<file path="src/rtl/regfile_pkg.sv">
// Shared definitions for the 4x32 register file and its sequencing masters.
package regfile_pkg;

    localparam int DW   = 32;
    localparam int AW   = 2;
    localparam int NREG = 1 << AW;
    localparam int ACCW = DW + AW;

    typedef enum logic [1:0] {
        ST_IDLE    = 2'd0,
        ST_ISSUE   = 2'd1,
        ST_CAPTURE = 2'd2,
        ST_WB      = 2'd3
    } state_e;

endpackage

</file>
<file path="src/rtl/regfile_accum_ctrl_if.sv">
// Register file access bus: one read port (registered read data) and one write port.
interface regfile_accum_ctrl_if;
    import regfile_pkg::*;

    logic [AW-1:0] raddr;
    logic          ren;
    logic [DW-1:0] rdata;
    logic [AW-1:0] waddr;
    logic          wen;
    logic [DW-1:0] wdata;

    modport master (
        output raddr, ren, waddr, wen, wdata,
        input  rdata
    );

    modport slave (
        input  raddr, ren, waddr, wen, wdata,
        output rdata
    );

endinterface

</file>
<file path="src/rtl/regfile_accum_ctrl_accum_sat.sv">
// Writeback formatter: maps the widened accumulator onto one register word.
// Optional macro REGFILE_ACCUM_SAT_EN selects saturation instead of wrap-around.
module accum_sat
    import regfile_pkg::*;
(
    input  logic [ACCW-1:0] acc_i,
    output logic [DW-1:0]   wdata_o
);

    // Truncate, or clamp to all-ones when any carry bit above the word is set.
    always_comb begin
`ifdef REGFILE_ACCUM_SAT_EN
        if (|acc_i[ACCW-1:DW]) begin
            wdata_o = '1;
        end else begin
            wdata_o = acc_i[DW-1:0];
        end
`else
        wdata_o = acc_i[DW-1:0];
`endif
    end

endmodule

</file>
<file path="src/rtl/regfile_accum_ctrl.sv">
// Sequencing master: sums a masked subset of the register file and writes the
// low word back to a destination register. Fixed 9-cycle Start->Done latency.
// Optional macro REGFILE_ACCUM_SAT_EN (see accum_sat) saturates the writeback.
//
// state      | meaning
// -----------+-------------------------------------------------------------
// ST_IDLE    | waiting for start; busy low
// ST_ISSUE   | read request for register idx (ren only if mask bit set)
// ST_CAPTURE | add rdata (or zero) into acc; advance idx or go to writeback
// ST_WB      | wen/done high for one cycle, result/ovf valid
module regfile_accum_ctrl
    import regfile_pkg::*;
(
    input  logic              clk,
    input  logic              rst_n,
    input  logic              start,
    input  logic [NREG-1:0]   mask,
    input  logic [AW-1:0]     dst,
    output logic              busy,
    output logic              done,
    output logic [ACCW-1:0]   result,
    output logic              ovf,
    regfile_accum_ctrl_if.master rf
);

    state_e          state_q, state_d;
    logic [AW-1:0]   idx_q, idx_d;
    logic [ACCW-1:0] acc_q, acc_d;
    logic [NREG-1:0] mask_q, mask_d;
    logic [AW-1:0]   dst_q, dst_d;
    logic            busy_q, busy_d;
    logic            done_q, done_d;
    logic [ACCW-1:0] result_q, result_d;
    logic            ovf_q, ovf_d;
    logic            ren_q, ren_d;
    logic [AW-1:0]   raddr_q, raddr_d;
    logic            wen_q, wen_d;
    logic [AW-1:0]   waddr_q, waddr_d;
    logic [DW-1:0]   wdata_q, wdata_d;

    logic [AW-1:0]   idx_inc;
    logic [DW-1:0]   add_val;
    logic [ACCW-1:0] acc_sum;
    logic [DW-1:0]   wdata_fmt;

    // The final sum is formatted combinationally so the write word is
    // registered on the same edge that enters writeback.
    accum_sat u_accum_sat (
        .acc_i   (acc_sum),
        .wdata_o (wdata_fmt)
    );

    // Next-state and registered-output computation for the sequencer.
    always_comb begin
        state_d  = state_q;
        idx_d    = idx_q;
        acc_d    = acc_q;
        mask_d   = mask_q;
        dst_d    = dst_q;
        busy_d   = busy_q;
        done_d   = 1'b0;
        result_d = result_q;
        ovf_d    = ovf_q;
        ren_d    = 1'b0;
        raddr_d  = raddr_q;
        wen_d    = 1'b0;
        waddr_d  = waddr_q;
        wdata_d  = wdata_q;

        idx_inc  = idx_q + 1'b1;
        add_val  = mask_q[idx_q] ? rf.rdata : '0;
        acc_sum  = acc_q + {{AW{1'b0}}, add_val};

        case (state_q)
            ST_IDLE: begin
                if (start) begin
                    mask_d  = mask;
                    dst_d   = dst;
                    acc_d   = '0;
                    idx_d   = '0;
                    busy_d  = 1'b1;
                    state_d = ST_ISSUE;
                    ren_d   = mask[0];
                    if (mask[0]) begin
                        raddr_d = '0;
                    end
                end
            end
            ST_ISSUE: begin
                state_d = ST_CAPTURE;
            end
            ST_CAPTURE: begin
                acc_d = acc_sum;
                if (idx_q == AW'(NREG - 1)) begin
                    state_d  = ST_WB;
                    result_d = acc_sum;
                    ovf_d    = |acc_sum[ACCW-1:DW];
                    wen_d    = 1'b1;
                    waddr_d  = dst_q;
                    wdata_d  = wdata_fmt;
                    done_d   = 1'b1;
                end else begin
                    idx_d   = idx_inc;
                    state_d = ST_ISSUE;
                    ren_d   = mask_q[idx_inc];
                    if (mask_q[idx_inc]) begin
                        raddr_d = idx_inc;
                    end
                end
            end
            ST_WB: begin
                busy_d  = 1'b0;
                state_d = ST_IDLE;
            end
            default: begin
                state_d = ST_IDLE;
                busy_d  = 1'b0;
            end
        endcase
    end

    // State and output registers; reset aborts any operation without a write.
    always_ff @(posedge clk or negedge rst_n) begin
        if (!rst_n) begin
            state_q  <= ST_IDLE;
            idx_q    <= '0;
            acc_q    <= '0;
            mask_q   <= '0;
            dst_q    <= '0;
            busy_q   <= 1'b0;
            done_q   <= 1'b0;
            result_q <= '0;
            ovf_q    <= 1'b0;
            ren_q    <= 1'b0;
            raddr_q  <= '0;
            wen_q    <= 1'b0;
            waddr_q  <= '0;
            wdata_q  <= '0;
        end else begin
            state_q  <= state_d;
            idx_q    <= idx_d;
            acc_q    <= acc_d;
            mask_q   <= mask_d;
            dst_q    <= dst_d;
            busy_q   <= busy_d;
            done_q   <= done_d;
            result_q <= result_d;
            ovf_q    <= ovf_d;
            ren_q    <= ren_d;
            raddr_q  <= raddr_d;
            wen_q    <= wen_d;
            waddr_q  <= waddr_d;
            wdata_q  <= wdata_d;
        end
    end

    assign busy     = busy_q;
    assign done     = done_q;
    assign result   = result_q;
    assign ovf      = ovf_q;
    assign rf.ren   = ren_q;
    assign rf.raddr = raddr_q;
    assign rf.wen   = wen_q;
    assign rf.waddr = waddr_q;
    assign rf.wdata = wdata_q;

endmodule

</file>
<file path="src/flat_wrapper.sv">
// flat-port wrapper written by rule: the top's interface ports become plain ports
module regfile_accum_ctrl_flat import regfile_pkg::*;
  (clk, rst_n, start, mask, dst, busy, done, result, ovf, rf_raddr, rf_ren, rf_waddr, rf_wen, rf_wdata, rf_rdata);
  regfile_accum_ctrl_if rf_i ();
  input  logic clk;
  input  logic rst_n;
  input  logic start;
  input  logic [NREG-1:0] mask;
  input  logic [AW-1:0] dst;
  output logic busy;
  output logic done;
  output logic [ACCW-1:0] result;
  output logic ovf;
  output wire logic [$bits(rf_i.raddr)-1:0] rf_raddr;
  output wire logic [$bits(rf_i.ren)-1:0] rf_ren;
  output wire logic [$bits(rf_i.waddr)-1:0] rf_waddr;
  output wire logic [$bits(rf_i.wen)-1:0] rf_wen;
  output wire logic [$bits(rf_i.wdata)-1:0] rf_wdata;
  input wire logic [$bits(rf_i.rdata)-1:0] rf_rdata;
  assign rf_raddr = rf_i.raddr;
  assign rf_ren = rf_i.ren;
  assign rf_waddr = rf_i.waddr;
  assign rf_wen = rf_i.wen;
  assign rf_wdata = rf_i.wdata;
  assign rf_i.rdata = rf_rdata;
  regfile_accum_ctrl u_core (.clk(clk), .rst_n(rst_n), .start(start), .mask(mask), .dst(dst), .busy(busy), .done(done), .result(result), .ovf(ovf), .rf(rf_i));
endmodule
</file>
<file path="config.mk">
export PLATFORM = ihp-sg13g2
export DESIGN_NAME = regfile_accum_ctrl_flat
export DESIGN_NICKNAME = d
export VERILOG_FILES = /design/src/rtl/regfile_pkg.sv /design/src/rtl/regfile_accum_ctrl_if.sv /design/src/rtl/regfile_accum_ctrl_accum_sat.sv /design/src/rtl/regfile_accum_ctrl.sv /design/src/flat_wrapper.sv
export SDC_FILE = /design/constraint.sdc
export NUM_CORES = 1
export LEC_CHECK = 0
export BUFFER_PORTS_ARGS = -buffer_cell sg13g2_buf_2
export CORE_UTILIZATION = 53
export DETAILED_ROUTE_END_ITERATION = 10
export MAX_ROUTING_LAYER = Metal4
export PLACE_DENSITY_LB_ADDON = 0.05
export SLEW_MARGIN = 25
export SYNTH_ARGS = -nofsm -noshare
export SYNTH_HDL_FRONTEND = slang
export SYNTH_SLANG_ARGS = --single-unit
</file>
<file path="constraint.sdc">
create_clock -name clk -period 2.7 [get_ports clk]
set_clock_uncertainty 0.1 [all_clocks]
set_input_delay 0.54 -clock clk [delete_from_list [all_inputs] [get_ports clk]]
set_output_delay 0.54 -clock clk [all_outputs]
set_load 0.01 [all_outputs]
</file>
# Word level (Yosys, flattened, before mapping)
# Cells that the tools add are included.
# totals
reg_bits	118
out_inout_bits	75
# classes
add_sub_neg	2
magnitude_cmp	2
eq_ne	8
mux	25
n_reduce_logical	10
# ops
operator	n
34-bit case mux with 2 select lines	1
34-bit by 32-bit adder with 34-bit output	1
34-bit 2-to-1 mux	1
32-bit 2-to-1 mux	1
2-bit 2-to-1 mux	8
2-bit case mux with 2 select lines	2
2-bit case mux with 4 select lines	1
2-bit AND reduction	4
1-bit 2-to-1 mux	7
2-bit == test (second input constant)	3
2-bit by 3-bit less-than comparator with 1-bit output (second input constant)	2
2-bit != test (second input constant)	3
5-bit AND reduction	1
1-bit binary-select mux with 2-bit select	2
1-bit case mux with 2 select lines	2
2-bit nonzero test	2
3-bit AND reduction	1
2-bit by 1-bit adder with 2-bit output (second input constant)	1
2-bit by 1-bit == test with 1-bit output (second input constant)	1
2-bit logical NOT	1
2-bit by 1-bit != test with 1-bit output (second input constant)	1
2-bit OR reduction	1

# Depth between registers and ports, before layout
# Gate-level depths: netlist of the first run.
# depth
depth_word	6
ltp_mapped	19
depth_no_buf	14

# Cells and area by module
# From an unflattened synthesis of the first run, not the netlist that was laid out.
# unflattened
hier_cells	922
hier_area_um2	14035.9
# by_module_without_submodules
module	instances	cells_each	area_per_inst_um2	seq_area_each_um2
regfile_accum_ctrl	1	890	13803.7	5780.7
accum_sat	1	32	232.2	0.0

# Worst setup path before layout of the first run
# Ideal clock, no wire load.
# synth_timing
kind	input to register
from	input rf_rdata[7]
to	register u_core.acc_q[21]
setup_time_ns	0.117
t_arrival_ns	2.552
required_ns	2.483
path_slack_ns	-0.070
cell_stages	17
path_buffers	3
cell_sequence	buf_1 -> or2_1 -> a21o_1 -> a221oi_1 -> and3_1 -> buf_4 -> o21ai_1 -> a21oi_2 -> o21ai_1 -> buf_4 -> o21ai_1 -> nor3_2 -> or4_1 -> a21o_1 -> a221oi_1 -> a21o_1 -> a21o_1
# synth_via
elab_chain_cells	3
# synth_rtl
element	line_no	rtl
start: declaration	flat_wrapper.sv:19	input wire logic [$bits(rf_i.rdata)-1:0] rf_rdata;
32-bit 2-to-1 mux	regfile_accum_ctrl.sv:71	add_val = mask_q[idx_q] ? rf.rdata : '0;
34-bit by 32-bit adder with 34-bit output	regfile_accum_ctrl.sv:72	acc_sum = acc_q + {{AW{1'b0}}, add_val};
34-bit case mux with 2 select lines	regfile_accum_ctrl.sv:74	case (state_q)
end signal: assignment	regfile_accum_ctrl.sv:127	acc_q <= '0;
end signal: assignment	regfile_accum_ctrl.sv:142	acc_q <= acc_d;
end: declaration	regfile_accum_ctrl.sv:28	logic [ACCW-1:0] acc_q, acc_d;
# No other way between the ends.
# A chain may end at the register's enable or synchronous reset.

# Worst setup path in the final report of the first run
# layout_timing
from	register u_core.idx_q[1]
to	register u_core.acc_q[21]
# layout_via
elab_chain_cells	5
# layout_rtl
element	line_no	rtl
start: declaration	regfile_accum_ctrl.sv:27	logic [AW-1:0] idx_q, idx_d;
start signal: assignment	regfile_accum_ctrl.sv:141	idx_q <= idx_d;
1-bit binary-select mux with 2-bit select	regfile_accum_ctrl.sv:71	
1-bit 2-to-1 mux (implied by the code)	regfile_accum_ctrl.sv:71	
32-bit 2-to-1 mux	regfile_accum_ctrl.sv:71	
34-bit by 32-bit adder with 34-bit output	regfile_accum_ctrl.sv:72	
34-bit case mux with 2 select lines	regfile_accum_ctrl.sv:74	
# No other way between the ends. The select of a mux whose other input is x is not followed.

==> results of run 1 <==
-- flip-flops by register name (all words and copies together) (netlist names) --
signal	cells
u_core.state_q	2
u_core.result	3
u_core.rf.raddr	2
u_core.rf.waddr	2
u_core.ovf	1
u_core.mask_q	4
u_core.rf.wdata	31
u_core.done	1
u_core.idx_q	2
u_core.busy	1
u_core.dst_q	2
u_core.acc_q	34
u_core.rf.ren	1
-- kinds of logic (layout without fill, tap and decap cells) --
| family | after synthesis | in the layout | synth area share, % |
|---|---|---|---|
| xor+xnor | 64 | 64 | 7.50 |
| flops | 86 | 86 | 34.0 |
| buf+inv | 168 | 361 | 9.55 |
| mux | 10 | 10 | 1.79 |
| simple gates | 389 | 389 | 27.2 |
| compound gates | 253 | 253 | 20.0 |
-- path summary, 6_finish.rpt --
| check | start | endpoint | slack, ns | cells after the start |
|---|---|---|---|---|
| min in group asynchronous | rst_n | u_core.acc_q[20]$_DFFE_PN0P_ | 0.37 | 1 |
| max in group asynchronous | rst_n | u_core.rf.wdata[29]$_DFFE_PN0P_ | 1.47 | 4 |
| worst min register to register | u_core.result[33]$_DFFE_PN0P_ | u_core.result[33]$_DFFE_PN0P_ | 0.19 | 2 |
| worst max register to register | u_core.idx_q[1]$_DFFE_PN0P_ | u_core.acc_q[21]$_DFFE_PN0P_ | -0.04 | 18 |
| worst min-delay path | u_core.result[33]$_DFFE_PN0P_ | u_core.result[33]$_DFFE_PN0P_ | 0.19 | 2 |
| worst max-delay path | u_core.idx_q[1]$_DFFE_PN0P_ | u_core.acc_q[21]$_DFFE_PN0P_ | -0.04 | 18 |
-- repair_timing --
item	in CTS	in global routing
endpoints found under the hold margin	0	0
gates cloned	0	0
setup buffers	18	16
resized for setup	4	21
setup endpoints to repair	10	30
pin swaps	11	37
-- metrics by stage --
stage	setup TNS (ns)	hold WS, ns	area, um2
final	-0.0589	0.185	14700
after detailed placement	-2.47	0.176	13600
after floorplan	-0.00442	0.187	12400
after CTS	-0.0230	0.185	14600
after global placement	-1.09	0.174	13600
after global routing	-2.69	0.188	14700
-- routing by layer --
layer | vias to the layer above | track usage (%) | part of all wire, %
Metal3 | 178 | 15.6 | 42
Metal1 | 3706 | - | -
Metal5 | - | - | 0
Metal2 | 3334 | 28.0 | 55
Metal4 | 0 | 0 | 3.5
-- layout by cell type (no fill, tap or decap), drive strengths merged --
cell	synthesis	routed
inv	44	54
or2	17	17
or3	5	5
dfrbpq	86	86
and4	2	2
nand4	24	24
or4	4	4
mux4	2	2
a22oi	21	21
and3	11	11
nand3b	6	6
nand2b	12	12
o21ai	143	143
nor2	54	54
nand2	142	142
xnor2	35	35
nor4	7	7
and2	22	22
a221oi	6	6
mux2	8	8
nand3	39	39
nor2b	17	17
buf	124	307
xor2	29	29
nor3	27	27
a21o	29	29
a21oi	54	54
-- power by group through the flow --
stage,combinational (W),sequential [W],clock (W)
floorplan,0.00196,0.00263,0
global placement,0.00280,0.00271,0
detailed placement,0.00285,0.00273,0
CTS,0.00291,0.00272,0.00136
global route,0.00326,0.00276,0.00141
finish,0.00296,0.00272,0.00133
-- critical path: cells and delay by family (launching register included) --
family | cells | cell delay, ns
buffers and inverters | 4 | 0.45
AND/OR/NAND/NOR | 3 | 0.41
AO/OA/AOI/OAI | 10 | 1.18
multiplexers | 1 | 0.28
flip-flops | 1 | 0.19
-- final cells by class --
class                           count  area, um2
Clock inverter                     10       54.4
Timing Repair Buffer              290       2390
Multi-Input combinational cell    716       7070
Clock buffer                       17        749
Sequential cell                    86       4210
Inverter                           44        240
Fill cell                        1244       8350
==> results_dict.tcl, run 1 <==
set metrics [dict create \
    grt_pass1_vias 7058 \
    dr_wl_metal4_um 996 \
    violations "fanout limit, setup timing" \
    power.sequential.fraction_pct 38.7 \
    antenna_found_initial 0 \
    fmax_ghz 0.365 \
    post_drt_wl_per_cell_um 24.1 \
    post-place-cells 1107 \
    power.share.clock_pct 19.0 \
    io_buffer_count 115 \
    io_pins 116 \
    postSynth.topFlopCell "sg13g2_dfrbpq_1" \
    timing.critical_path.from_type "register" \
    worst_setup_path_end_kind "register" \
    globalRoute.totalOverflow 0 \
    gr-usage-all-layers_pct 14.6 \
    insertion_delay_ns 0.30 \
    place.gp.congestion 0.624 \
    cp_data_arrival_time_ns 2.82 \
    chipHeight_um 188 \
    antenna_cells_inserted 0 \
    post_synth_most_frequent_cells "143 x sg13g2_o21ai_1, 142 x sg13g2_nand2_1, 117 x sg13g2_buf_1" \
    timing.critical_path.cells "mux4_1 -> buf_8 -> a21o_1 -> a221oi_1 -> and3_1 -> o21ai_1 -> a21oi_2 -> o21ai_1 -> buf_2 -> o21ai_1 -> buf_2 -> nor3_2 -> or4_1 -> a21o_1 -> a221oi_1 -> buf_1 -> a21o_1 -> a21o_1" \
    synth_nets 1011 \
    start_util_pct 53.7 \
    cts_tree "built" \
    cts_buffers 17 \
    grt_max_degree 17 \
    first_iter_violations 512 \
    layout-area-overhead-vs-synth_pct 18.8 \
    detail_route.drc_violations 0 \
    total_leakage_power_nw 603 \
    final_layout_size_suffix_gt1_share_pct 15.3 \
    yosys.cell_count.top_type "sg13g2_o21ai_1" \
    fin_nets 1196 \
    p_int_w 0.00455 \
    route.layer.metal2.wl_mm 15.3 \
    synthDominantCellAreaShare_pct 34.0 \
    comb_power_share_pct 42.3 \
    worst_pin_slew_ns 0.261 \
    dp_worst_setup_slack_ns -0.242 \
    metal3RoutedLength_mm 11.8 \
    ys_seq_elements 86 \
    final-max-slew-violation-count 0 \
    mappedNetlistArea_um2 12400 \
    cts_num_sinks 86 \
    netSwitchingFraction_pct 35.1 \
    period_minus_slack_ns 2.74 \
    die_area_um2 35300 \
    synth.distinct_cells 33 \
    std_cell_rows 40 \
    criticalPathCategory "register to register" \
    finalSetupViolations 2 \
    final-hold-violation-count 0 \
    synth.top_cells.by_area "sg13g2_dfrbpq_1 34%, sg13g2_o21ai_1 10%, sg13g2_nand2_1 8.3%, sg13g2_buf_1 6.9%, sg13g2_xnor2_1 4.1%" \
    cts.reportedPaths.clkPinSlew_ns 0.03 \
    num_vias 7218 \
    final_worst_path_period_share_pct 101 \
    cts.path.max_buffers 2 \
    critical_path.slowest_cell "sg13g2_mux4_1" \
    cts-htree-levels 4 \
    worst_slack_ns -0.0369 \
    unrepaired_setup_endpoints_after_global_routing "true" \
    die-width_um 188 \
    yosysWarnings 1 \
    route.antenna.remaining_nets 0 \
    hp-class "register to register" \
    syn_inst 970 \
    relative_slew_margins_pct 89.6 \
    synth_area_per_cell_um2 12.8 \
    placeableCoreArea_um2 23100 \
    drv_cap 0 \
    final_cells 1163 \
    critical_path.max_stage_delay_ns 0.28 \
    worstPathRequired_ns 2.78 \
    timing.critical_path.mode_cell "sg13g2_a21o_1" \
    num_tap_cells 0 \
    clock_tree.root_cell "sg13g2_buf_8" \
    cts_hold_buffers 0 \
    synth_top_cell_by_area "sg13g2_dfrbpq_1" \
    power.density_nw_per_um2 476 \
    post-dp-hpwl_mm 21.9 \
    drt_pre_antenna_iters 5 \
    sequential_fraction_of_the_synthesis_area_pct 34.0 \
    grt_pass1_wl_mm 44.9 \
    share_of_the_core_filled_with_cells_in_the_final_layout_pct 63.8 \
    max_fanout_violation_count 1 \
    overall_power_w 0.00701 \
    routed_wl_mm 28.1 \
    avgViaCountPerCell 6.21 \
    net-switching-power_w 0.00246 \
    ir_worst_vdd_mv 8.64 \
    status "finished with violations" \
    critical_path_peak_fanout 5 \
]
Power figures use the tool's default switching activity.
==> inputs of run 2 (changes only) <==
- CTS_BUF_LIST: default -> sg13g2_buf_16
==> run 2 against run 1 <==
Critical endpoint unchanged. Routed wire length hardly changed. Largest power group unchanged. Critical path depth unchanged. Largest cell class unchanged. Combinational power about the same. The run still ends with fanout limit, setup timing unresolved. Register-to-register slack barely moved. Sequential share of layout area about the same. Utilization grew 0.10 points.
==> results_dict.tcl, run 2 (synthesized netlist as in run 1, its figures left out) <==
set metrics [dict create \
    cts-htree-levels 4 \
    detail_route.drc_violations 0 \
    final_worst_path_period_share_pct 102 \
    critical_path_peak_fanout 5 \
    post-dp-hpwl_mm 21.9 \
    clock_tree.root_cell "sg13g2_buf_16" \
    max_flop_register "u_core.acc_q" \
    io_buffer_count 115 \
    antenna_found_initial 0 \
    final_cells 1163 \
    cts_tree "built" \
    power.share.clock_pct 19.2 \
    timing.critical_path.from_type "register" \
    layout-area-overhead-vs-synth_pct 19.0 \
    worst_r2r_startpoint "u_core.idx_q[1]$_DFFE_PN0P_" \
    max_fanout_violation_count 1 \
    hp-class "register to register" \
    worst_setup_path_end_kind "register" \
    num_tap_cells 0 \
    std_cell_rows 40 \
    netSwitchingFraction_pct 34.9 \
    layout.cells.most_common_list "150 x sg13g2_buf_1, 143 x sg13g2_o21ai_1, 141 x sg13g2_nand2_1, 137 x sg13g2_buf_2, 84 x sg13g2_dfrbpq_1" \
    placeableCoreArea_um2 23100 \
    cts_hold_buffers 0 \
    total_leakage_power_nw 602 \
    first_iter_violations 485 \
    setup.worst_path.end "u_core.acc_q[21]$_DFFE_PN0P_" \
    power.density_nw_per_um2 477 \
    finalSetupViolations 2 \
    status "finished with violations" \
    io_pins 116 \
    fmax_ghz 0.364 \
    avgViaCountPerCell 6.19 \
    worstSetupStartpoint "u_core.idx_q[1]$_DFFE_PN0P_" \
    period_minus_slack_ns 2.75 \
    share_of_the_core_filled_with_cells_in_the_final_layout_pct 63.9 \
    die-width_um 188 \
    grt_max_degree 17 \
    gr-usage-all-layers_pct 14.6 \
    comb_power_share_pct 42.1 \
    worst-r2r-setup-slack_ns -0.05 \
    drv_cap 0 \
    multiInputGateArea_um2 7070 \
    drt_pre_antenna_iters 4 \
    fin_nets 1196 \
    n_fill_cell 1242 \
    criticalPathCategory "register to register" \
    unrepaired_setup_endpoints_after_global_routing "true" \
    grt_pass1_wl_mm 44.8 \
    cts.path.max_buffers 2 \
    seq_area_um2 4220 \
    antenna_cells_inserted 0 \
    cp_data_arrival_time_ns 2.74 \
    routed_wl_mm 28.1 \
    final_layout_size_suffix_gt1_share_pct 15.4 \
    net-switching-power_w 0.00245 \
    relative_slew_margins_pct 89.7 \
    place.gp.congestion 0.624 \
    largest_register_ffs 34 \
    cts_buffers 17 \
    power.sequential.fraction_pct 38.7 \
    grt_pass1_vias 7058 \
    worst_pin_slew_ns 0.259 \
    violations "fanout limit, setup timing" \
    insertion_delay_ns 0.22 \
    route.antenna.remaining_nets 0 \
    final_common_cell "sg13g2_buf_1" \
    worst_slack_ns -0.0455 \
    final-max-slew-violation-count 0 \
    p_int_w 0.00458 \
    num_vias 7204 \
    chipHeight_um 188 \
    worstRegToRegCells 18 \
    post-place-cells 1107 \
    setup_total_negative_slack_ns -0.0752 \
    cts_num_sinks 86 \
    start_util_pct 53.7 \
    fin_hold_ws_ns 0.184 \
    die_area_um2 35300 \
    globalRoute.totalOverflow 0 \
    worst_r2r_endpoint "u_core.acc_q[21]$_DFFE_PN0P_" \
    final-hold-violation-count 0 \
    cts.reportedPaths.clkPinSlew_ns 0.02 \
    post_drt_wl_per_cell_um 24.1 \
    ir_worst_vdd_mv 8.50 \
    worstPathRequired_ns 2.70 \
]
## run 2: critical path: stages (launching register included)
cell	delay [ns]
sg13g2_dfrbpq_2	0.19
sg13g2_mux4_1	0.29
sg13g2_buf_8	0.11
sg13g2_a21o_1	0.10
sg13g2_a221oi_1	0.19
sg13g2_and3_1	0.18
sg13g2_o21ai_1	0.09
sg13g2_a21oi_2	0.09
sg13g2_o21ai_1	0.08
sg13g2_buf_2	0.10
sg13g2_o21ai_1	0.13
sg13g2_buf_2	0.13
sg13g2_nor3_2	0.04
sg13g2_or4_1	0.19
sg13g2_a21o_1	0.13
sg13g2_a221oi_1	0.18
sg13g2_buf_1	0.11
sg13g2_a21o_1	0.10
sg13g2_a21o_1	0.10
## run 2: power groups by stage
stage                     clock, W  combinational [W]  sequential (W)
after global placement           0            0.00280         0.00271
final                      0.00135            0.00296         0.00272
after floorplan                  0            0.00196         0.00263
after global routing       0.00142            0.00326         0.00277
after detailed placement         0            0.00285         0.00273
after CTS                  0.00138            0.00291         0.00272
## run 2: worst min-delay path by stage
stage | from | endpoint | slack, ns | cells after the start
detailed placement | u_core.result[33]$_DFFE_PN0P_ | u_core.result[33]$_DFFE_PN0P_ | 0.18 | 2
floorplan | u_core.ovf$_DFFE_PN0P_ | u_core.ovf$_DFFE_PN0P_ | 0.19 | 2
global placement | u_core.result[33]$_DFFE_PN0P_ | u_core.result[33]$_DFFE_PN0P_ | 0.17 | 2
CTS | u_core.result[33]$_DFFE_PN0P_ | u_core.result[33]$_DFFE_PN0P_ | 0.18 | 2
finish | u_core.result[33]$_DFFE_PN0P_ | u_core.result[33]$_DFFE_PN0P_ | 0.18 | 2
global route | u_core.result[33]$_DFFE_PN0P_ | u_core.result[33]$_DFFE_PN0P_ | 0.19 | 2
## run 2: through the flow
stage | setup slack [ns] | instance area (um2) | power, W
2_1_floorplan | -0.00442 | 12400 | 0.00458
3_3_place_gp | -0.126 | 13600 | 0.00550
3_5_place_dp | -0.242 | 13600 | 0.00557
4_1_cts | -0.0124 | 14600 | 0.00701
5_1_grt | -0.198 | 14700 | 0.00746
6_report | -0.0455 | 14700 | 0.00703
## run 2: layout make-up
| cell class | instances | area share [%] |
|---|---|---|
| timing repair buffer | 290 | 16.2 |
| sequential | 86 | 28.6 |
| inverter | 44 | 1.62 |
| clock inverter | 10 | 0.369 |
| multi-input combinational | 716 | 48.0 |
| clock buffer | 17 | 5.23 |
## run 2: what timing repair did
item / in CTS / in global routing
gates cloned: 0 / 0
setup endpoints to repair: 10 / 30
setup buffers: 18 / 16
pin swaps: 11 / 36
gates resized for setup: 4 / 22
## run 2: metal layers
| layer | global-route usage (%) | wire (um) | up-vias | share of wire [%] |
|---|---|---|---|---|
| Metal5 | - | 0 | - | 0 |
| Metal4 | 0 | 1070 | 0 | 3.8 |
| Metal3 | 15.6 | 11700 | 189 | 42 |
| Metal2 | 28.0 | 15300 | 3311 | 54 |
| Metal1 | - | - | 3704 | - |
==> inputs of run 3 (changes only) <==
- CORE_UTILIZATION: 53 -> 64
- clock period: 2.7 -> 3.25 ns (I/O delays scaled with it)
==> run 3 against run 2 <==
The run ends with fanout limit unresolved. Highest routed layer unchanged. Routed wire length shrank 2.5%. Power is 19% lower. Clock-buffer cell count unchanged. Largest power group unchanged. Register-to-register slack gained 0.36 ns. Combinational power is 22% lower. Design area down 5.5%. Flip-flop and latch count stayed put.
==> results_dict.tcl, run 3 (synthesized netlist as in run 1, its figures left out) <==
set metrics [dict create \
    fin_nets 1106 \
    worst_slack_ns 0.267 \
    multiInputGateArea_um2 6990 \
    cts_tree "built" \
    cts_num_sinks 86 \
    cts.path.max_buffers 2 \
    place.gp.congestion 0.634 \
    worst_r2r_startpoint "u_core.idx_q[1]$_DFFE_PN0P_" \
    cts.repair.resized 0 \
    globalRoute.totalOverflow 0 \
    final-hold-violation-count 0 \
    layout.cells.most_common_list "143 x sg13g2_o21ai_1, 142 x sg13g2_nand2_1, 116 x sg13g2_buf_2, 86 x sg13g2_dfrbpq_1, 84 x sg13g2_buf_1" \
    grt_pass1_wl_mm 43.5 \
    gr-usage-all-layers_pct 16.7 \
    num_tap_cells 0 \
    die-width_um 174 \
    detail_route.drc_violations 0 \
    status "finished with violations" \
    unrepaired_setup_endpoints_after_global_routing "false" \
    cts_buffers 17 \
    grt_pass1_vias 6763 \
    fmax_ghz 0.335 \
    std_cell_rows 36 \
    largest_register_ffs 34 \
    chipHeight_um 174 \
    grt_max_degree 17 \
    finalSetupViolations 0 \
    worstRegToRegCells 14 \
    dp_worst_setup_slack_ns 0.126 \
    worstPathRequired_ns 3.24 \
    drv_cap 0 \
    num_vias 7103 \
    post_drt_wl_per_cell_um 25.5 \
    placeableCoreArea_um2 18900 \
    avgViaCountPerCell 6.62 \
    post-dp-hpwl_mm 21.3 \
    io_pins 116 \
    hold_path_startpoint "u_core.rf.wdata[3]$_DFFE_PN0P_" \
    final_common_cell "sg13g2_o21ai_1" \
    start_util_pct 65.6 \
    routed_wl_mm 27.4 \
    worst_pin_slew_ns 0.476 \
    worstHoldEndpoint "u_core.rf.wdata[3]$_DFFE_PN0P_" \
    relative_slew_margins_pct 81.0 \
    critical_path_peak_fanout 7 \
    antenna_cells_inserted 0 \
    final-max-slew-violation-count 0 \
    route.antenna.remaining_nets 0 \
    max_flop_register "u_core.acc_q" \
    max_fanout_violation_count 1 \
    setup_total_negative_slack_ns 0 \
    seq_area_um2 4210 \
    final_worst_path_period_share_pct 91.8 \
    antenna_found_initial 0 \
    n_fill_cell 899 \
    period_minus_slack_ns 2.98 \
    criticalPathCategory "input pin to register" \
    worst_setup_path_end_kind "register" \
    drt_pre_antenna_iters 5 \
    timing.critical_path.from_type "input pin" \
    first_iter_violations 542 \
    cts_hold_buffers 0 \
    cp_data_arrival_time_ns 2.97 \
    timing.hold.worst_path_depth 2 \
    io_buffer_count 115 \
    violations "fanout limit" \
    clock_tree.root_cell "sg13g2_buf_16" \
    power.density_nw_per_um2 408 \
    ir_worst_vdd_mv 7.45 \
    insertion_delay_ns 0.21 \
    cts.reportedPaths.clkPinSlew_ns 0.02 \
    total_leakage_power_nw 395 \
    layout-area-overhead-vs-synth_pct 12.5 \
    share_of_the_core_filled_with_cells_in_the_final_layout_pct 73.8 \
    die_area_um2 30300 \
    worst-r2r-setup-slack_ns 0.31 \
    postCtsSetupRepairBufs 0 \
    hp-class "register to register" \
    final_layout_size_suffix_gt1_share_pct 12.9 \
    worst_r2r_endpoint "u_core.result[31]$_DFFE_PN0P_" \
    cts-htree-levels 4 \
]
==> run 3: routing by layer <==
metal,part of all wire (%),wire (um),global-route usage (%)
Metal3,41,11300,17.2
Metal2,53,14500,32.6
Metal4,5.7,1560,0.313
Metal5,0,0,-
==> run 3: report_power, final <==
group | switching [W] | internal (W) | total [W]
clock network | 0.000356 | 0.000764 | 0.00112
logic | 0.00141 | 0.000899 | 0.00230
registers | 0.000241 | 0.00202 | 0.00226
==> run 3: cell type report <==
cell class / instances / share of cell area, %
clock buffers: 17 / 5.53
repair buffers: 200 / 11.9
multi-input cells: 716 / 50.2
inverters: 44 / 1.72
flip-flops and latches: 86 / 30.2
clock inverters: 10 / 0.391
==> run 3: worst max-delay path, stage by stage <==
cell and delay (ns):
sg13g2_buf_2 0.09, sg13g2_or2_1 0.14, sg13g2_nand3_1 0.06, sg13g2_nand4_1 0.24
sg13g2_nor2_1 0.14, sg13g2_a21oi_1 0.12, sg13g2_a221oi_1 0.27, sg13g2_or4_1 0.19
sg13g2_a22oi_1 0.09, sg13g2_or3_1 0.23, sg13g2_a21oi_1 0.18, sg13g2_a22oi_1 0.14
sg13g2_nor3_2 0.21, sg13g2_nand4_1 0.16, sg13g2_nand4_1 0.07
==> run 3: metrics by stage <==
stage	total power (W)	cell area (um2)	std cells	hold slack (ns)
floorplan	0.00381	12400	970	0.187
global placement	0.00444	13100	1046	0.172
detailed placement	0.00454	13100	1046	0.177
CTS	0.00569	13900	1073	0.192
global route	0.00601	13900	1073	0.209
finish	0.00568	13900	1073	0.190
==> run 3: worst max-delay path by stage <==
stage	from	to	slack [ns]
floorplan	rf_rdata[7]	u_core.acc_q[21]$_DFFE_PN0P_	0.37
global placement	rf_rdata[7]	u_core.acc_q[21]$_DFFE_PN0P_	0.22
detailed placement	rf_rdata[7]	u_core.acc_q[33]$_DFFE_PN0P_	0.13
CTS	rf_rdata[7]	u_core.acc_q[33]$_DFFE_PN0P_	0.36
global route	rf_rdata[7]	u_core.acc_q[31]$_DFFE_PN0P_	0.12
finish	rf_rdata[7]	u_core.result[31]$_DFFE_PN0P_	0.27
